File: src/rtl/stage_sequencer_pkg.sv
// ----------------------------------------------------------------------------
// stage_sequencer_pkg
//   Shared definitions for the solver+draw run/done sequencer:
//   - sequencer state encoding
//   - default number of sequenced stages
//   - symbolic names for the stage indices (getElement ... drawCircuit)
//   - small decode helper used by the top level
// ----------------------------------------------------------------------------
package stage_sequencer_pkg;

    localparam int DEFAULT_NUM_STAGES = 11;

    typedef enum logic [2:0] {
        ST_START      = 3'd0,
        ST_START_WAIT = 3'd1,
        ST_RUN        = 3'd2,
        ST_STEP_ARM   = 3'd3,
        ST_STEP_REL   = 3'd4,
        ST_DONE       = 3'd5,
        ST_ERROR      = 3'd6
    } seq_state_t;

    // Position of each processing block in the run/done vectors.
    typedef enum logic [4:0] {
        S_GET_ELEMENT   = 5'd0,
        S_PARSE_NODES   = 5'd1,
        S_BUILD_MATRIX  = 5'd2,
        S_STAMP_SOURCES = 5'd3,
        S_FACTORIZE     = 5'd4,
        S_SOLVE         = 5'd5,
        S_CALC_CURRENTS = 5'd6,
        S_SCALE_VIEW    = 5'd7,
        S_PLACE_NODES   = 5'd8,
        S_DRAW_WIRES    = 5'd9,
        S_DRAW_CIRCUIT  = 5'd10
    } stage_id_t;

    // States in which a stage sequence is in progress (running or paused).
    function automatic logic isBusyState(input seq_state_t s);
        return (s == ST_RUN) || (s == ST_STEP_ARM) || (s == ST_STEP_REL);
    endfunction

endpackage

File: src/rtl/stage_sequencer_next_stage_finder.sv
// ----------------------------------------------------------------------------
// next_stage_finder
//   Combinational search over the enable mask.
//   startMode = 0 : lowest set bit of en_mask strictly above idx
//   startMode = 1 : lowest set bit of en_mask overall (idx ignored)
//
// Ports
//   en_mask   in  NUM_STAGES  stages that take part in the sequence
//   idx       in  IDX_W       currently active stage index
//   startMode in  1           search from bit 0 instead of above idx
//   next_idx  out IDX_W       index found (0 when nothing found)
//   found     out 1           a qualifying set bit exists
// ----------------------------------------------------------------------------
module next_stage_finder #(
    parameter int NUM_STAGES = 11,
    parameter int IDX_W      = 5
) (
    input  logic [NUM_STAGES-1:0] en_mask,
    input  logic [IDX_W-1:0]      idx,
    input  logic                  startMode,
    output logic [IDX_W-1:0]      next_idx,
    output logic                  found
);

    // Walking from the top bit down means the last hit written is the
    // lowest qualifying index.
    always_comb begin
        next_idx = '0;
        found    = 1'b0;
        for (int i = NUM_STAGES - 1; i >= 0; i--) begin
            if (en_mask[i] && (startMode || (IDX_W'(i) > idx))) begin
                next_idx = IDX_W'(i);
                found    = 1'b1;
            end
        end
    end

endmodule

File: src/rtl/stage_sequencer.sv
// ----------------------------------------------------------------------------
// stage_sequencer
//   Top-level run/done sequencer for the solver+draw pipeline. Steps the
//   enabled processing blocks one at a time in index order through a one-hot
//   run vector, advancing on the active block's done bit. Supports a per-run
//   skip mask, single-step debug pausing, a watchdog and an abort input.
//
// Ports
//   clk                in   1           system clock
//   program_reset_n    in   1           asynchronous active-low reset
//   press_start        in   1           start/step key (level, synchronised)
//   abort              in   1           forces ERROR while a sequence runs
//   step_mode          in   1           pause after each stage for a key press
//   stage_enable       in   NUM_STAGES  stages to execute, latched at launch
//   stage_done         in   NUM_STAGES  per-stage completion (level or pulse)
//   program_initialize out  1           high in START
//   run_clearScreen    out  1           high in START
//   stage_run          out  NUM_STAGES  one-hot run enable of active stage
//   busy               out  1           sequence running or paused
//   finished           out  1           sequence complete
//   error              out  1           sequence stopped by abort/watchdog
//   error_stage        out  IDX_W       stage active when ERROR was entered
//   timed_out          out  1           ERROR cause: 1 watchdog, 0 abort
//   current_stage      out  IDX_W       active/last stage index for display
// ----------------------------------------------------------------------------
module stage_sequencer
    import stage_sequencer_pkg::*;
#(
    parameter int NUM_STAGES     = DEFAULT_NUM_STAGES,
    parameter int IDX_W          = 5,
    parameter int TIMEOUT_W      = 24,
    parameter int TIMEOUT_CYCLES = 0
) (
    input  logic                  clk,
    input  logic                  program_reset_n,
    input  logic                  press_start,
    input  logic                  abort,
    input  logic                  step_mode,
    input  logic [NUM_STAGES-1:0] stage_enable,
    input  logic [NUM_STAGES-1:0] stage_done,
    output logic                  program_initialize,
    output logic                  run_clearScreen,
    output logic [NUM_STAGES-1:0] stage_run,
    output logic                  busy,
    output logic                  finished,
    output logic                  error,
    output logic [IDX_W-1:0]      error_stage,
    output logic                  timed_out,
    output logic [IDX_W-1:0]      current_stage
);

    // A zero timeout disables the watchdog; the limit is then never used.
    localparam bit                   WDOG_EN   = (TIMEOUT_CYCLES != 0);
    localparam logic [TIMEOUT_W-1:0] WDOG_LAST =
        TIMEOUT_W'((TIMEOUT_CYCLES == 0) ? 0 : (TIMEOUT_CYCLES - 1));

    seq_state_t            state,     stateNext;
    logic [IDX_W-1:0]      idx,       idxNext;
    logic [NUM_STAGES-1:0] enMask,    enMaskNext;
    logic [TIMEOUT_W-1:0]  wdog,      wdogNext;
    logic [IDX_W-1:0]      errStage,  errStageNext;
    logic                  timedOut,  timedOutNext;

    logic [NUM_STAGES-1:0] runVec;
    logic                  doneHit;
    logic                  wdogExpired;
    logic [NUM_STAGES-1:0] finderMask;
    logic                  finderStart;
    logic [IDX_W-1:0]      nextIdx;
    logic                  nextFound;

    // One-hot select of the active stage; only its done bit is looked at.
    assign runVec      = NUM_STAGES'(1) << idx;
    assign doneHit     = |(stage_done & runVec);
    assign wdogExpired = WDOG_EN && (wdog == WDOG_LAST);

    // At launch the mask register is not loaded yet, so search the live
    // enable inputs from bit 0; afterwards search the latched mask above idx.
    assign finderStart = (state == ST_START_WAIT);
    assign finderMask  = finderStart ? stage_enable : enMask;

    next_stage_finder #(
        .NUM_STAGES (NUM_STAGES),
        .IDX_W      (IDX_W)
    ) uFinder (
        .en_mask   (finderMask),
        .idx       (idx),
        .startMode (finderStart),
        .next_idx  (nextIdx),
        .found     (nextFound)
    );

    always_ff @(posedge clk or negedge program_reset_n) begin
        if (!program_reset_n) begin
            state    <= ST_START;
            idx      <= '0;
            enMask   <= '0;
            wdog     <= '0;
            errStage <= '0;
            timedOut <= 1'b0;
        end else begin
            state    <= stateNext;
            idx      <= idxNext;
            enMask   <= enMaskNext;
            wdog     <= wdogNext;
            errStage <= errStageNext;
            timedOut <= timedOutNext;
        end
    end

    // wdogNext defaults to zero: every path into RUN (launch, advance to the
    // next stage, resume from step pause) therefore starts a fresh count, and
    // only a cycle spent waiting in RUN on the same stage increments it.
    always_comb begin
        stateNext    = state;
        idxNext      = idx;
        enMaskNext   = enMask;
        wdogNext     = '0;
        errStageNext = errStage;
        timedOutNext = timedOut;

        unique case (state)
            ST_START: begin
                if (press_start) begin
                    stateNext = ST_START_WAIT;
                end
            end

            ST_START_WAIT: begin
                if (!press_start) begin
                    enMaskNext = stage_enable;
                    if (nextFound) begin
                        idxNext   = nextIdx;
                        stateNext = ST_RUN;
                    end else begin
                        stateNext = ST_DONE;
                    end
                end
            end

            // Priority: abort, then the active stage's done, then watchdog.
            ST_RUN: begin
                if (abort) begin
                    stateNext    = ST_ERROR;
                    errStageNext = idx;
                    timedOutNext = 1'b0;
                end else if (doneHit) begin
                    if (!nextFound) begin
                        stateNext = ST_DONE;
                    end else if (step_mode) begin
                        idxNext   = nextIdx;
                        stateNext = ST_STEP_ARM;
                    end else begin
                        idxNext   = nextIdx;
                        stateNext = ST_RUN;
                    end
                end else if (wdogExpired) begin
                    stateNext    = ST_ERROR;
                    errStageNext = idx;
                    timedOutNext = 1'b1;
                end else begin
                    wdogNext = (wdog == {TIMEOUT_W{1'b1}}) ? wdog : (wdog + 1'b1);
                end
            end

            ST_STEP_ARM: begin
                if (abort) begin
                    stateNext    = ST_ERROR;
                    errStageNext = idx;
                    timedOutNext = 1'b0;
                end else if (press_start) begin
                    stateNext = ST_STEP_REL;
                end
            end

            ST_STEP_REL: begin
                if (abort) begin
                    stateNext    = ST_ERROR;
                    errStageNext = idx;
                    timedOutNext = 1'b0;
                end else if (!press_start) begin
                    stateNext = ST_RUN;
                end
            end

            ST_DONE, ST_ERROR: begin
                if (press_start) begin
                    stateNext    = ST_START;
                    timedOutNext = 1'b0;
                end
            end

            default: begin
                stateNext = ST_START;
            end
        endcase
    end

    // Moore outputs; because state is reset asynchronously, stage_run drops
    // as soon as reset asserts.
    assign program_initialize = (state == ST_START);
    assign run_clearScreen    = (state == ST_START);
    assign stage_run          = (state == ST_RUN) ? runVec : '0;
    assign busy               = isBusyState(state);
    assign finished           = (state == ST_DONE);
    assign error              = (state == ST_ERROR);
    assign error_stage        = errStage;
    assign timed_out          = timedOut;
    assign current_stage      = idx;

endmodule

File: config.mk
export PLATFORM = asap7
export DESIGN_NAME = stage_sequencer
export DESIGN_NICKNAME = d
export VERILOG_FILES = /design/src/rtl/stage_sequencer_pkg.sv /design/src/rtl/stage_sequencer_next_stage_finder.sv /design/src/rtl/stage_sequencer.sv
export SDC_FILE = /design/constraint.sdc
export NUM_CORES = 1
export LEC_CHECK = 0
export ABC_AREA = 0
export BUFFER_PORTS_ARGS = -buffer_cell BUFx2_ASAP7_75t_R
export CAP_MARGIN = 10
export CORE_MARGIN = 3
export CORE_UTILIZATION = 28
export CORNER = BC
export DETAILED_ROUTE_END_ITERATION = 8
export GPL_ROUTABILITY_DRIVEN = 1
export SLEW_MARGIN = 10
export SYNTH_ARGS = -nofsm -noshare
export SYNTH_HDL_FRONTEND = slang
export SYNTH_SLANG_ARGS = --single-unit
File: constraint.sdc
# times in ps, capacitances in fF
create_clock -name clk -period 250 [get_ports clk]
set_clock_uncertainty 20 [all_clocks]
set_input_delay 12.5 -clock clk [delete_from_list [all_inputs] [get_ports clk]]
set_output_delay 12.5 -clock clk [all_outputs]
set_load 10 [all_outputs]
==> results_dict.tcl, run 1 <==
set metrics [dict create \
    status "finished with violations" \
    violations "setup timing" \
    layout_min_cycle_time_ps 262 \
    cts-root-buf "BUFx2" \
    yosysSeqAreaShare 0.292 \
    portBuffers 50 \
    routedWlPerCell_um 1.94 \
    ir_drop_mv 10.3 \
    initial_core_util 0.294 \
    vias_per_cell 6.17 \
    first_pass_iters 3 \
    overflow 0 \
    synth_cells 228 \
    p_leak_uw 0.0241 \
    period_share 1.05 \
    end_kind "register" \
    die_w_um 15.9 \
    htreeDepth 1 \
    relSlewSlack 0.774 \
    criticalPathCategory "reg2reg" \
    finalSetupViolCount 7 \
    io_pins 54 \
    antennaDiodeCount 0 \
    fillers 538 \
    final_hold_viol_count 0 \
    crit_fanout 6 \
    nNetsFinal 401 \
    fmax_ghz 3.82 \
    clock-sinks 21 \
    worst_slack_ps -11.7 \
    worst_pin_slew_ps 72.2 \
    rsz0062_at_grt "yes" \
    pre_cts_ws_ps -7.95 \
    track_usage 0.0391 \
    timing.hold.ws_ps 2.61 \
    die_area_um2 252 \
    cts_buffers 3 \
    power_density_mw_per_mm2 41600 \
    synth-seq-cells 21 \
    die_h_um 15.9 \
    final_util 0.440 \
    worstSkewPairLatency_ps 38 \
    core_area_um2 92.9 \
    cp.arrival_ps 266 \
    hpwl_um 658 \
    cts_tree "done" \
    crit_path_start_kind "register" \
    initialDrtViolationCount 74 \
    cp.required_ps 255 \
    grt_pass1_wl_um 1290 \
    regToRegSetupSlack_ps -12 \
    netlist-cell-type-count 34 \
    vias 2733 \
    synth_warnings 1 \
    path_clk_slew_ps 32 \
    area_delta_synth_final_pct 49.7 \
    maxSlewViolCount 0 \
    wl_um 858 \
    drive_gt1_frac 0.544 \
    grt_pass1_vias 2574 \
    cts_max_path_buffers 2 \
    drc 0 \
    dp.cells 386 \
    globalplace.congestion 0.553 \
    synthesis.area_um2 27.3 \
    grt_max_degree 22 \
    maxCapViolations 0 \
    rows 35 \
    antenna_left 0 \
    hp-class "in2reg" \
    fin_cells 443 \
    avgSynthCellArea_um2 0.120 \
]
[timing repair]
action / CTS / global route
hold endpoints to repair: 38 / 0
pin swaps: 4 / 8
gates cloned: 0 / 1
hold buffers: 39 / 0
setup buffers: 8 / 5
setup endpoints to repair: 17 / 13
gates resized for setup: 4 / 25
[cell families (layout without fill, tap and decap cells)]
group                     count (synthesis)  in the layout  share of synthesized area
DFF                                      21             21                      0.292
xor gates and xnor gates                  1              1                    0.00587
buffers and inverters                    51            174                      0.128
other                                     2             24                    0.00320
AOI/OAI and AO/OA                        69             69                      0.276
and+or+nand+nor                          84             84                      0.295
[worst paths after layout]
kind | startpoint | end | depth (start not counted)
max | current_stage[1]$_DFFE_PN0P_ | current_stage[2]$_DFFE_PN0P_ | 8
min | press_start | enMask[1]$_DFFE_PN0P_ | 5
max reg2reg | current_stage[1]$_DFFE_PN0P_ | current_stage[2]$_DFFE_PN0P_ | 8
min reg2reg | error_stage[0]$_DFFE_PN0P_ | error_stage[0]$_DFFE_PN0P_ | 3
max in group asynchronous | program_reset_n | state[0]$_DFFE_PN0P_ | 5
min in group asynchronous | program_reset_n | error_stage[0]$_DFFE_PN0P_ | 5
[routing by layer]
metal / wire [um] / GRT usage
M2: 343 / 0.0876
M3: 382 / 0.0736
M4: 98 / 0.0178
M5: 34 / 0.0113
M6: 0 / 0
M7: 0 / 0
[power breakdown]
part / leakage [uW] / internal, uW / total [uW] / switching, uW
registers: 0.00255 / 222 / 262 / 39.9
clock network: 0.000359 / 43.6 / 87.0 / 43.4
logic: 0.0212 / 660 / 1350 / 692
total: 0.0241 / 925 / 1700 / 776
[synth_stat cells]
library cell | n | area share
OA21x2 | 25 | 0.093
DFFASRHQNx1 | 21 | 0.29
INVx1 | 20 | 0.032
AO21x1 | 18 | 0.058
BUFx2 | 18 | 0.048
AND3x1 | 15 | 0.048
NAND2x1 | 14 | 0.045
AND4x1 | 10 | 0.037
AND5x1 | 10 | 0.043
OR3x1 | 10 | 0.032
OR2x2 | 7 | 0.022
NOR2x1 | 6 | 0.019
OA211x2 | 6 | 0.026
BUFx6f | 5 | 0.027
AND2x2 | 4 | 0.013
AO221x1 | 4 | 0.021
INVx2 | 4 | 0.0085
OAI22x1 | 4 | 0.021
OR5x1 | 4 | 0.017
AO32x1 | 3 | 0.013
AOI21x1 | 3 | 0.013
OAI21x1 | 3 | 0.013
INVx3 | 2 | 0.0053
OR4x1 | 2 | 0.0075
AND2x4 | 1 | 0.0053
AO22x1 | 1 | 0.0048
AO33x2 | 1 | 0.0053
BUFx3 | 1 | 0.0032
BUFx4f | 1 | 0.0043
NAND3x1 | 1 | 0.0059
OA31x2 | 1 | 0.0080
TIEHIx1 | 1 | 0.0016
TIELOx1 | 1 | 0.0016
XNOR2x2 | 1 | 0.0059
[state kept, by name, indices dropped and copies added (netlist names)]
register,flops
enMask,10
state,3
current_stage,4
error_stage,4
[placed cells by master, fill, tap and decap left out, types with 5 or more instances in the layout]
cell         instances
AND3x1              14
AND4x1              10
AND5x1              10
AO21x1              18
BUFx2               86
BUFx3               48
BUFx6f               9
DFFASRHQNx1         21
INVx1               20
NAND2x1             14
NOR2x1               5
OA211x2              6
OA21x2              25
OR2x2                7
OR3x1                9
TIEHIx1             21
[through the flow]
stage | setup TNS [ps] | cell area [um^2] | total power [uW]
global route | -90.0 | 40.9 | 1760
finish | -61.7 | 40.9 | 1700
floorplan | -58.4 | 28.4 | 1220
CTS | -38.9 | 39.7 | 1650
global placement | -20.1 | 35.5 | 1460
detailed placement | -29.2 | 35.5 | 1460
[worst max-delay path, cell delays in order (launching register included)]
cell and delay [ps]:
DFFASRHQNx1 50, BUFx3 19, OR2x2 18, AO33x2 28, OA21x2 18, OR4x1 34
OA211x2 33, NAND2x1 10, OA21x2 16
[cell type report]
type	instances	area (um^2)	area share
multi-input combinational	154	16.0	0.392
timing repair buffer	144	12.0	0.294
sequential	21	7.96	0.195
tap	70	2.04	0.0499
inverter	26	1.33	0.0325
tie	24	1.05	0.0257
clock buffer	4	0.452	0.0111
Note: power is estimated with default switching activity, not from simulation.
==> inputs of run 2 (changes only) <==
--- a/config.mk
+++ b/config.mk
@@ -6,8 +6,9 @@
 export NUM_CORES = 1
 export LEC_CHECK = 0
 export ABC_AREA = 0
-export BUFFER_PORTS_ARGS = -buffer_cell BUFx2_ASAP7_75t_R
+export BUFFER_PORTS_ARGS = -buffer_cell BUFx3_ASAP7_75t_R
 export CAP_MARGIN = 10
+export CORE_ASPECT_RATIO = 0.6
 export CORE_MARGIN = 3
 export CORE_UTILIZATION = 28
 export CORNER = BC
==> run 2 against run 1 <==
The flow still finishes with violations (setup timing). Global-route usage increased by 0.20 points. Clock-buffer cell count unchanged. Hold slack got worse by 1.5 ps. Core utilization decreased by 0.33 points. Sequential power about the same. Combinational power about the same. Maximum frequency increased by 0.39%. Via count increased by 1.9%. Sequential share of layout area increased by 0.22 points. Critical endpoint unchanged. Largest power group unchanged.
==> results_dict.tcl, run 2 (synthesis gave the netlist of run 1 again) <==
set metrics [dict create \
    cts-root-buf "BUFx4" \
    power_switching_uw 761 \
    timing.hold.ws_ps 1.14 \
    crit_slowest_cell "DFFASRHQNx1" \
    cp_cell_sequence "BUFx6f, AND2x4, OA211x2, OA31x2, OR4x1, OA211x2, NAND2x1, OA21x2" \
    critPathMostFrequentCell "OA211x2" \
    dp.cells 373 \
    period_share 1.04 \
    routedWlPerCell_um 2.10 \
    die_area_um2 256 \
    p_int_uw 899 \
    die_w_um 18.7 \
    largest_reg_flops 10 \
    portBuffers 50 \
    slowest_delay_ps 48 \
    pwr-share-seq 0.159 \
    criticalPathCategory "reg2reg" \
    die_h_um 13.6 \
    first_pass_iters 3 \
    power_uw 1660 \
    vias 2784 \
    worst_r2r_startpoint "current_stage[2]$_DFFE_PN0P_" \
    core_area_um2 92.5 \
    rsz0062_at_grt "yes" \
    cts_tree "done" \
    final_util 0.437 \
    io_pins 54 \
    nNetsFinal 398 \
    worst_slack_ps -10.6 \
    fin_tns_setup_ps -57.8 \
    p_sw_frac 0.459 \
    fin_cells 424 \
    vias_per_cell 6.57 \
    globalplace.congestion 0.544 \
    area_delta_synth_final_pct 47.9 \
    finalSetupViolCount 7 \
    cts_buffers 3 \
    violations "setup timing" \
    maxSlewViolCount 0 \
    rows 27 \
    worst_pin_slew_ps 72.3 \
    htreeDepth 1 \
    final_common_cell "BUFx3" \
    crit_start "current_stage[2]$_DFFE_PN0P_" \
    maxCapViolations 0 \
    overflow 0 \
    drive_gt1_frac 0.541 \
    clock-sinks 21 \
    relSlewSlack 0.774 \
    cts_max_path_buffers 2 \
    track_usage 0.0411 \
    top_register "enMask" \
    power.share.clock 0.046 \
    p_comb_frac 0.796 \
    hpwl_um 714 \
    worstSkewPairLatency_ps 41 \
    end_kind "register" \
    layout_min_cycle_time_ps 261 \
    fmax_ghz 3.84 \
    final_hold_viol_count 0 \
    power_density_mw_per_mm2 41100 \
    hp-class "in2reg" \
    crit_fanout 10 \
    wl_um 890 \
    layout_common_cells "83 x BUFx3, 47 x BUFx2, 25 x OA21x2" \
    p_leak_uw 0.0244 \
    cp.required_ps 259 \
    grt_max_degree 22 \
    hp-start "stage_enable[5]" \
    drc 0 \
    status "finished with violations" \
    antennaDiodeCount 0 \
    grt_pass1_vias 2457 \
    path_clk_slew_ps 18 \
    grt_pass1_wl_um 1330 \
    antenna_left 0 \
    ir_drop_mv 6.93 \
    crit_path_start_kind "register" \
    cp.arrival_ps 270 \
    initialDrtViolationCount 69 \
    initial_core_util 0.295 \
]
[run 2: changes by cell type in the layout (fill, tap and decap cells not counted)]
cell / delta
INVx3: -1
NOR2x1: +1
INVx2: +3
BUFx12: -1
NOR2x2: -1
INVx6: -1
BUFx6f: -2
BUFx3: +35
BUFx4f: +1
INVx1: -1
BUFx2: -39
BUFx4: +3
[run 2: routing by layer]
metal  vias up  routed length [um]  GRT usage
M7           -                   0          0
M6           0                   0          0
M5           0                  20    0.00658
M4          16                 159     0.0261
M3         192                 309     0.0586
M2        1496                 400      0.110
M1        1080                   -          -
[run 2: power groups by stage]
stage               clock (uW)  sequential [uW]  combinational (uW)
floorplan                    0              268                 955
global placement             0              266                1250
detailed placement           0              268                1250
CTS                       78.8              264                1310
global route              81.4              267                1370
finish                    75.8              264                1320
[run 2: cell type report]
| cell class | instances | area (um^2) |
|---|---|---|
| Tap cell | 54 | 1.57 |
| Sequential cell | 21 | 7.96 |
| Fill cell | 471 | 52.1 |
| Timing Repair Buffer | 141 | 12.2 |
| Multi-Input combinational cell | 154 | 16.0 |
| Tie cell | 24 | 1.05 |
| Clock buffer | 4 | 0.379 |
| Inverter | 26 | 1.27 |
[run 2: metrics by stage]
| step | setup WS, ps | cell area (um^2) |
|---|---|---|
| after detailed placement | -9.79 | 36.2 |
| after global routing | -15.6 | 40.4 |
| after CTS | -9.63 | 40.1 |
| final | -10.6 | 40.4 |
| after global placement | -5.78 | 36.2 |
| after floorplan | -17.2 | 28.4 |
[run 2: final timing paths]
check                                                     to  slack [ps]  cells after the start
worst min register to register  current_stage[1]$_DFFE_PN0P_          32                      2
worst max-delay path            current_stage[2]$_DFFE_PN0P_         -11                      8
max in group asynchronous         error_stage[1]$_DFFE_PN0P_         189                      5
worst max register to register  current_stage[2]$_DFFE_PN0P_         -11                      8
min in group asynchronous             enMask[10]$_DFFE_PN0P_           3                      5
worst min-delay path                   enMask[5]$_DFFE_PN0P_           1                      5
[run 2: timing repair]
action | CTS | global route
hold buffers | 46 | 0
pin swaps | 1 | 2
hold endpoints to repair | 40 | 0
setup buffers | 0 | 1
endpoints found under the setup margin | 18 | 13
resized for setup | 3 | 9
[run 2: critical path: cells and delay by family (launching register included)]
kind                   cells  cell delay (ps)
buffers and inverters      1               19
AO/OA/AOI/OAI              4               98
AND/OR/NAND/NOR            3               62
flip-flops                 1               48
==> inputs of run 3 (changes only) <==
--- a/config.mk
+++ b/config.mk
@@ -5,7 +5,7 @@
 export SDC_FILE = /design/constraint.sdc
 export NUM_CORES = 1
 export LEC_CHECK = 0
-export ABC_AREA = 0
+export ABC_AREA = 1
 export BUFFER_PORTS_ARGS = -buffer_cell BUFx3_ASAP7_75t_R
 export CAP_MARGIN = 10
 export CORE_ASPECT_RATIO = 0.6
==> constraint.sdc (replaced) <==
# times in ps, capacitances in fF
create_clock -name clk -period 250 [get_ports clk]
set_clock_uncertainty 20 [all_clocks]
set_input_delay 50 -clock clk [delete_from_list [all_inputs] [get_ports clk]]
set_output_delay 50 -clock clk [all_outputs]
set_load 10 [all_outputs]
==> run 3 against run 2 <==
The run still ends with setup timing unresolved. Clock-buffer cell count did not move. Critical path depth fell by 2. Sequential cell count did not move. Critical endpoint is now stage_run[5].
==> results_dict.tcl, run 3 <==
set metrics [dict create \
    initial_core_util 0.294 \
    grt_max_degree 22 \
    drc 0 \
    power.share.clock 0.051 \
    vias 2910 \
    final_common_cell "BUFx3" \
    synth_commonest_cells "36 x NOR2x1, 34 x INVx1, 31 x NAND2x1" \
    maxSlewViolCount 0 \
    multi_input_area_um2 22.5 \
    p_comb_frac 0.820 \
    worstSkewPairLatency_ps 42 \
    synth.largest_area_cell "DFFASRHQNx1" \
    slowest_delay_ps 45 \
    end_kind "output pin" \
    initialDrtViolationCount 44 \
    cts-root-buf "BUFx4" \
    violations "setup timing" \
    cts_buffers 3 \
    cp.required_ps 180 \
    synth_area_leaders "DFFASRHQNx1 24%, NOR2x1 9.4%, OAI21x1 9.4%, NAND2x1 8.1%, AOI21x1 7.6%" \
    criticalPathCategory "reg2out" \
    drive_gt1_frac 0.406 \
    die_w_um 20.1 \
    synthesis.area_um2 33.6 \
    hp-class "in2reg" \
    globalplace.congestion 0.522 \
    layout_common_cells "77 x BUFx3, 32 x INVx1, 32 x NOR2x1" \
    worst_r2r_startpoint "state[2]$_DFFE_PN0P_" \
    synth_cells 283 \
    m2_usage 0.0997 \
    overflow 0 \
    crit_path_start_kind "register" \
    rows 30 \
    die_h_um 14.5 \
    wl_um 989 \
    synth_compound_area_frac 0.225 \
    die_area_um2 292 \
    design_area_um2 47.1 \
    netlist-cell-type-count 28 \
    power_switching_uw 1070 \
    synth_comb_area_leader "simple AND/OR/NAND/NOR gates" \
    clock-sinks 21 \
    use_m4 0.0232 \
    synth_warnings 1 \
    worst_pin_slew_ps 62.3 \
    antennaDiodeCount 0 \
    critPathMostFrequentCell "BUFx6f" \
    maxCapViolations 0 \
    crit_fanout 6 \
    dp.cells 426 \
    core_area_um2 114 \
    cp.arrival_ps 188 \
    final_util 0.413 \
    hp-start "stage_enable[7]" \
    synth-seq-cells 21 \
    fin_cells 464 \
    timing.hold.ws_ps 0.950 \
    regArea_um2 7.96 \
    dpl-instance-area_um2 41.7 \
    first_pass_iters 2 \
    period_share 1.03 \
    crit_slowest_cell "DFFASRHQNx1" \
    vias_per_cell 6.27 \
    synth_xor_area_frac 0 \
    grt-busiest-layer "M2" \
    cp_top_family "buffers and inverters" \
    async_reset_ff_frac 1.00 \
    use_m3 0.0647 \
    rsz0062_at_grt "yes" \
    yosysSeqAreaShare 0.237 \
    antenna_left 0 \
    p_sw_frac 0.535 \
    p_leak_uw 0.0294 \
    cts_tree "done" \
    routedWlPerCell_um 2.13 \
    nNetsFinal 432 \
    track_usage 0.0405 \
    synth_simple_gate_area_frac 0.421 \
    relSlewSlack 0.805 \
    cp_num_buf_inv 4 \
    synthDominantCellAreaShare 0.237 \
    status "finished with violations" \
    avgSynthCellArea_um2 0.119 \
    io_pins 54 \
    ir_drop_mv 9.66 \
    cts_max_path_buffers 2 \
    grt_pass1_wl_um 1480 \
    hpwl_um 803 \
    yosysMostFrequentCell "NOR2x1" \
    top_register "enMask" \
    portBuffers 50 \
    fillers 563 \
    finalSetupViolCount 17 \
    crit_start "state[1]$_DFFE_PN0P_" \
    fmax_ghz 3.87 \
    area_delta_synth_final_pct 40.4 \
    worst_slack_ps -8.26 \
    layout_min_cycle_time_ps 258 \
    synth_ff_type "DFFASRHQNx1" \
    grt_pass1_vias 2679 \
    synthAdderAreaFrac 0 \
    largest_reg_flops 10 \
    cp_cell_sequence "BUFx3, INVx2, AND3x4, BUFx6f, AND3x1, BUFx6f" \
    htreeDepth 1 \
    pwr-share-seq 0.130 \
    power_density_mw_per_mm2 42400 \
    final_hold_viol_count 0 \
    path_clk_slew_ps 20 \
    p_int_uw 929 \
]
-- run 3: cell types whose count changed in the layout (fill, tap and decap cells not counted), moves of 17 or more --
cell	previous run	this run
BUFx6f	7	24
NOR2x1	6	32
OAI21x1	3	27
BUFx2	47	7
OA21x2	25	2
AOI21x1	3	22
-- run 3: kinds of logic after synthesis --
| kind of cell | Yosys count |
|---|---|
| flops | 21 |
| other cells | 2 |
| simple gates | 132 |
| compound gates | 69 |
| buf+inv | 59 |
-- run 3: layout make-up --
cell class              count  area share
multi-input cells         202       0.477
repair buffers            111       0.238
flip-flops and latches     21       0.169
inverters                  42      0.0449
well taps                  60      0.0371
tie cells                  24      0.0223
clock buffers               4      0.0114
-- run 3: what timing repair did --
| action | in CTS | in global routing |
|---|---|---|
| setup endpoints to repair | 21 | 22 |
| gates resized for setup | 44 | 8 |
| setup buffers | 23 | 2 |
| cloned | 2 | 0 |
| hold endpoints to repair | 26 | 2 |
| hold buffers | 6 | 1 |
| pin swaps | 18 | 11 |
-- run 3: final timing paths --
check | cells past startpoint | slack, ps | endpoint
worst max-delay path | 6 | -8 | stage_run[5]
worst min-delay path | 2 | 1 | enMask[7]$_DFFE_PN0P_
worst max register to register | 12 | -6 | state[1]$_DFFE_PN0P_
worst min register to register | 2 | 28 | error_stage[0]$_DFFE_PN0P_
max in group asynchronous | 3 | 181 | state[0]$_DFFE_PN0P_
min in group asynchronous | 3 | 10 | error_stage[1]$_DFFE_PN0P_
-- run 3: metrics by stage --
step / worst slack [ps] / setup TNS [ps] / total power [uW]
finish: -8.26 / -95.0 / 2000
global placement: -7.06 / -24.4 / 1670
floorplan: 1.53 / 0 / 1410
CTS: -10.2 / -98.6 / 1970
global route: -14.6 / -231 / 2070
detailed placement: -11.7 / -48.3 / 1680
-- run 3: power groups by stage --
stage | Clock, uW | Combinational, uW | Sequential, uW
2_1_floorplan | 0 | 1160 | 250
3_3_place_gp | 0 | 1400 | 275
3_5_place_dp | 0 | 1410 | 275
4_1_cts | 103 | 1610 | 259
5_1_grt | 107 | 1700 | 263
6_report | 101 | 1640 | 259
-- run 3: routing by layer --
layer / wire length, um / vias to the layer above
M1: - / 1119
M2: 435 / 1594
M3: 388 / 161
M4: 119 / 34
M5: 45 / 2
M6: 0 / 0
M7: 0 / -
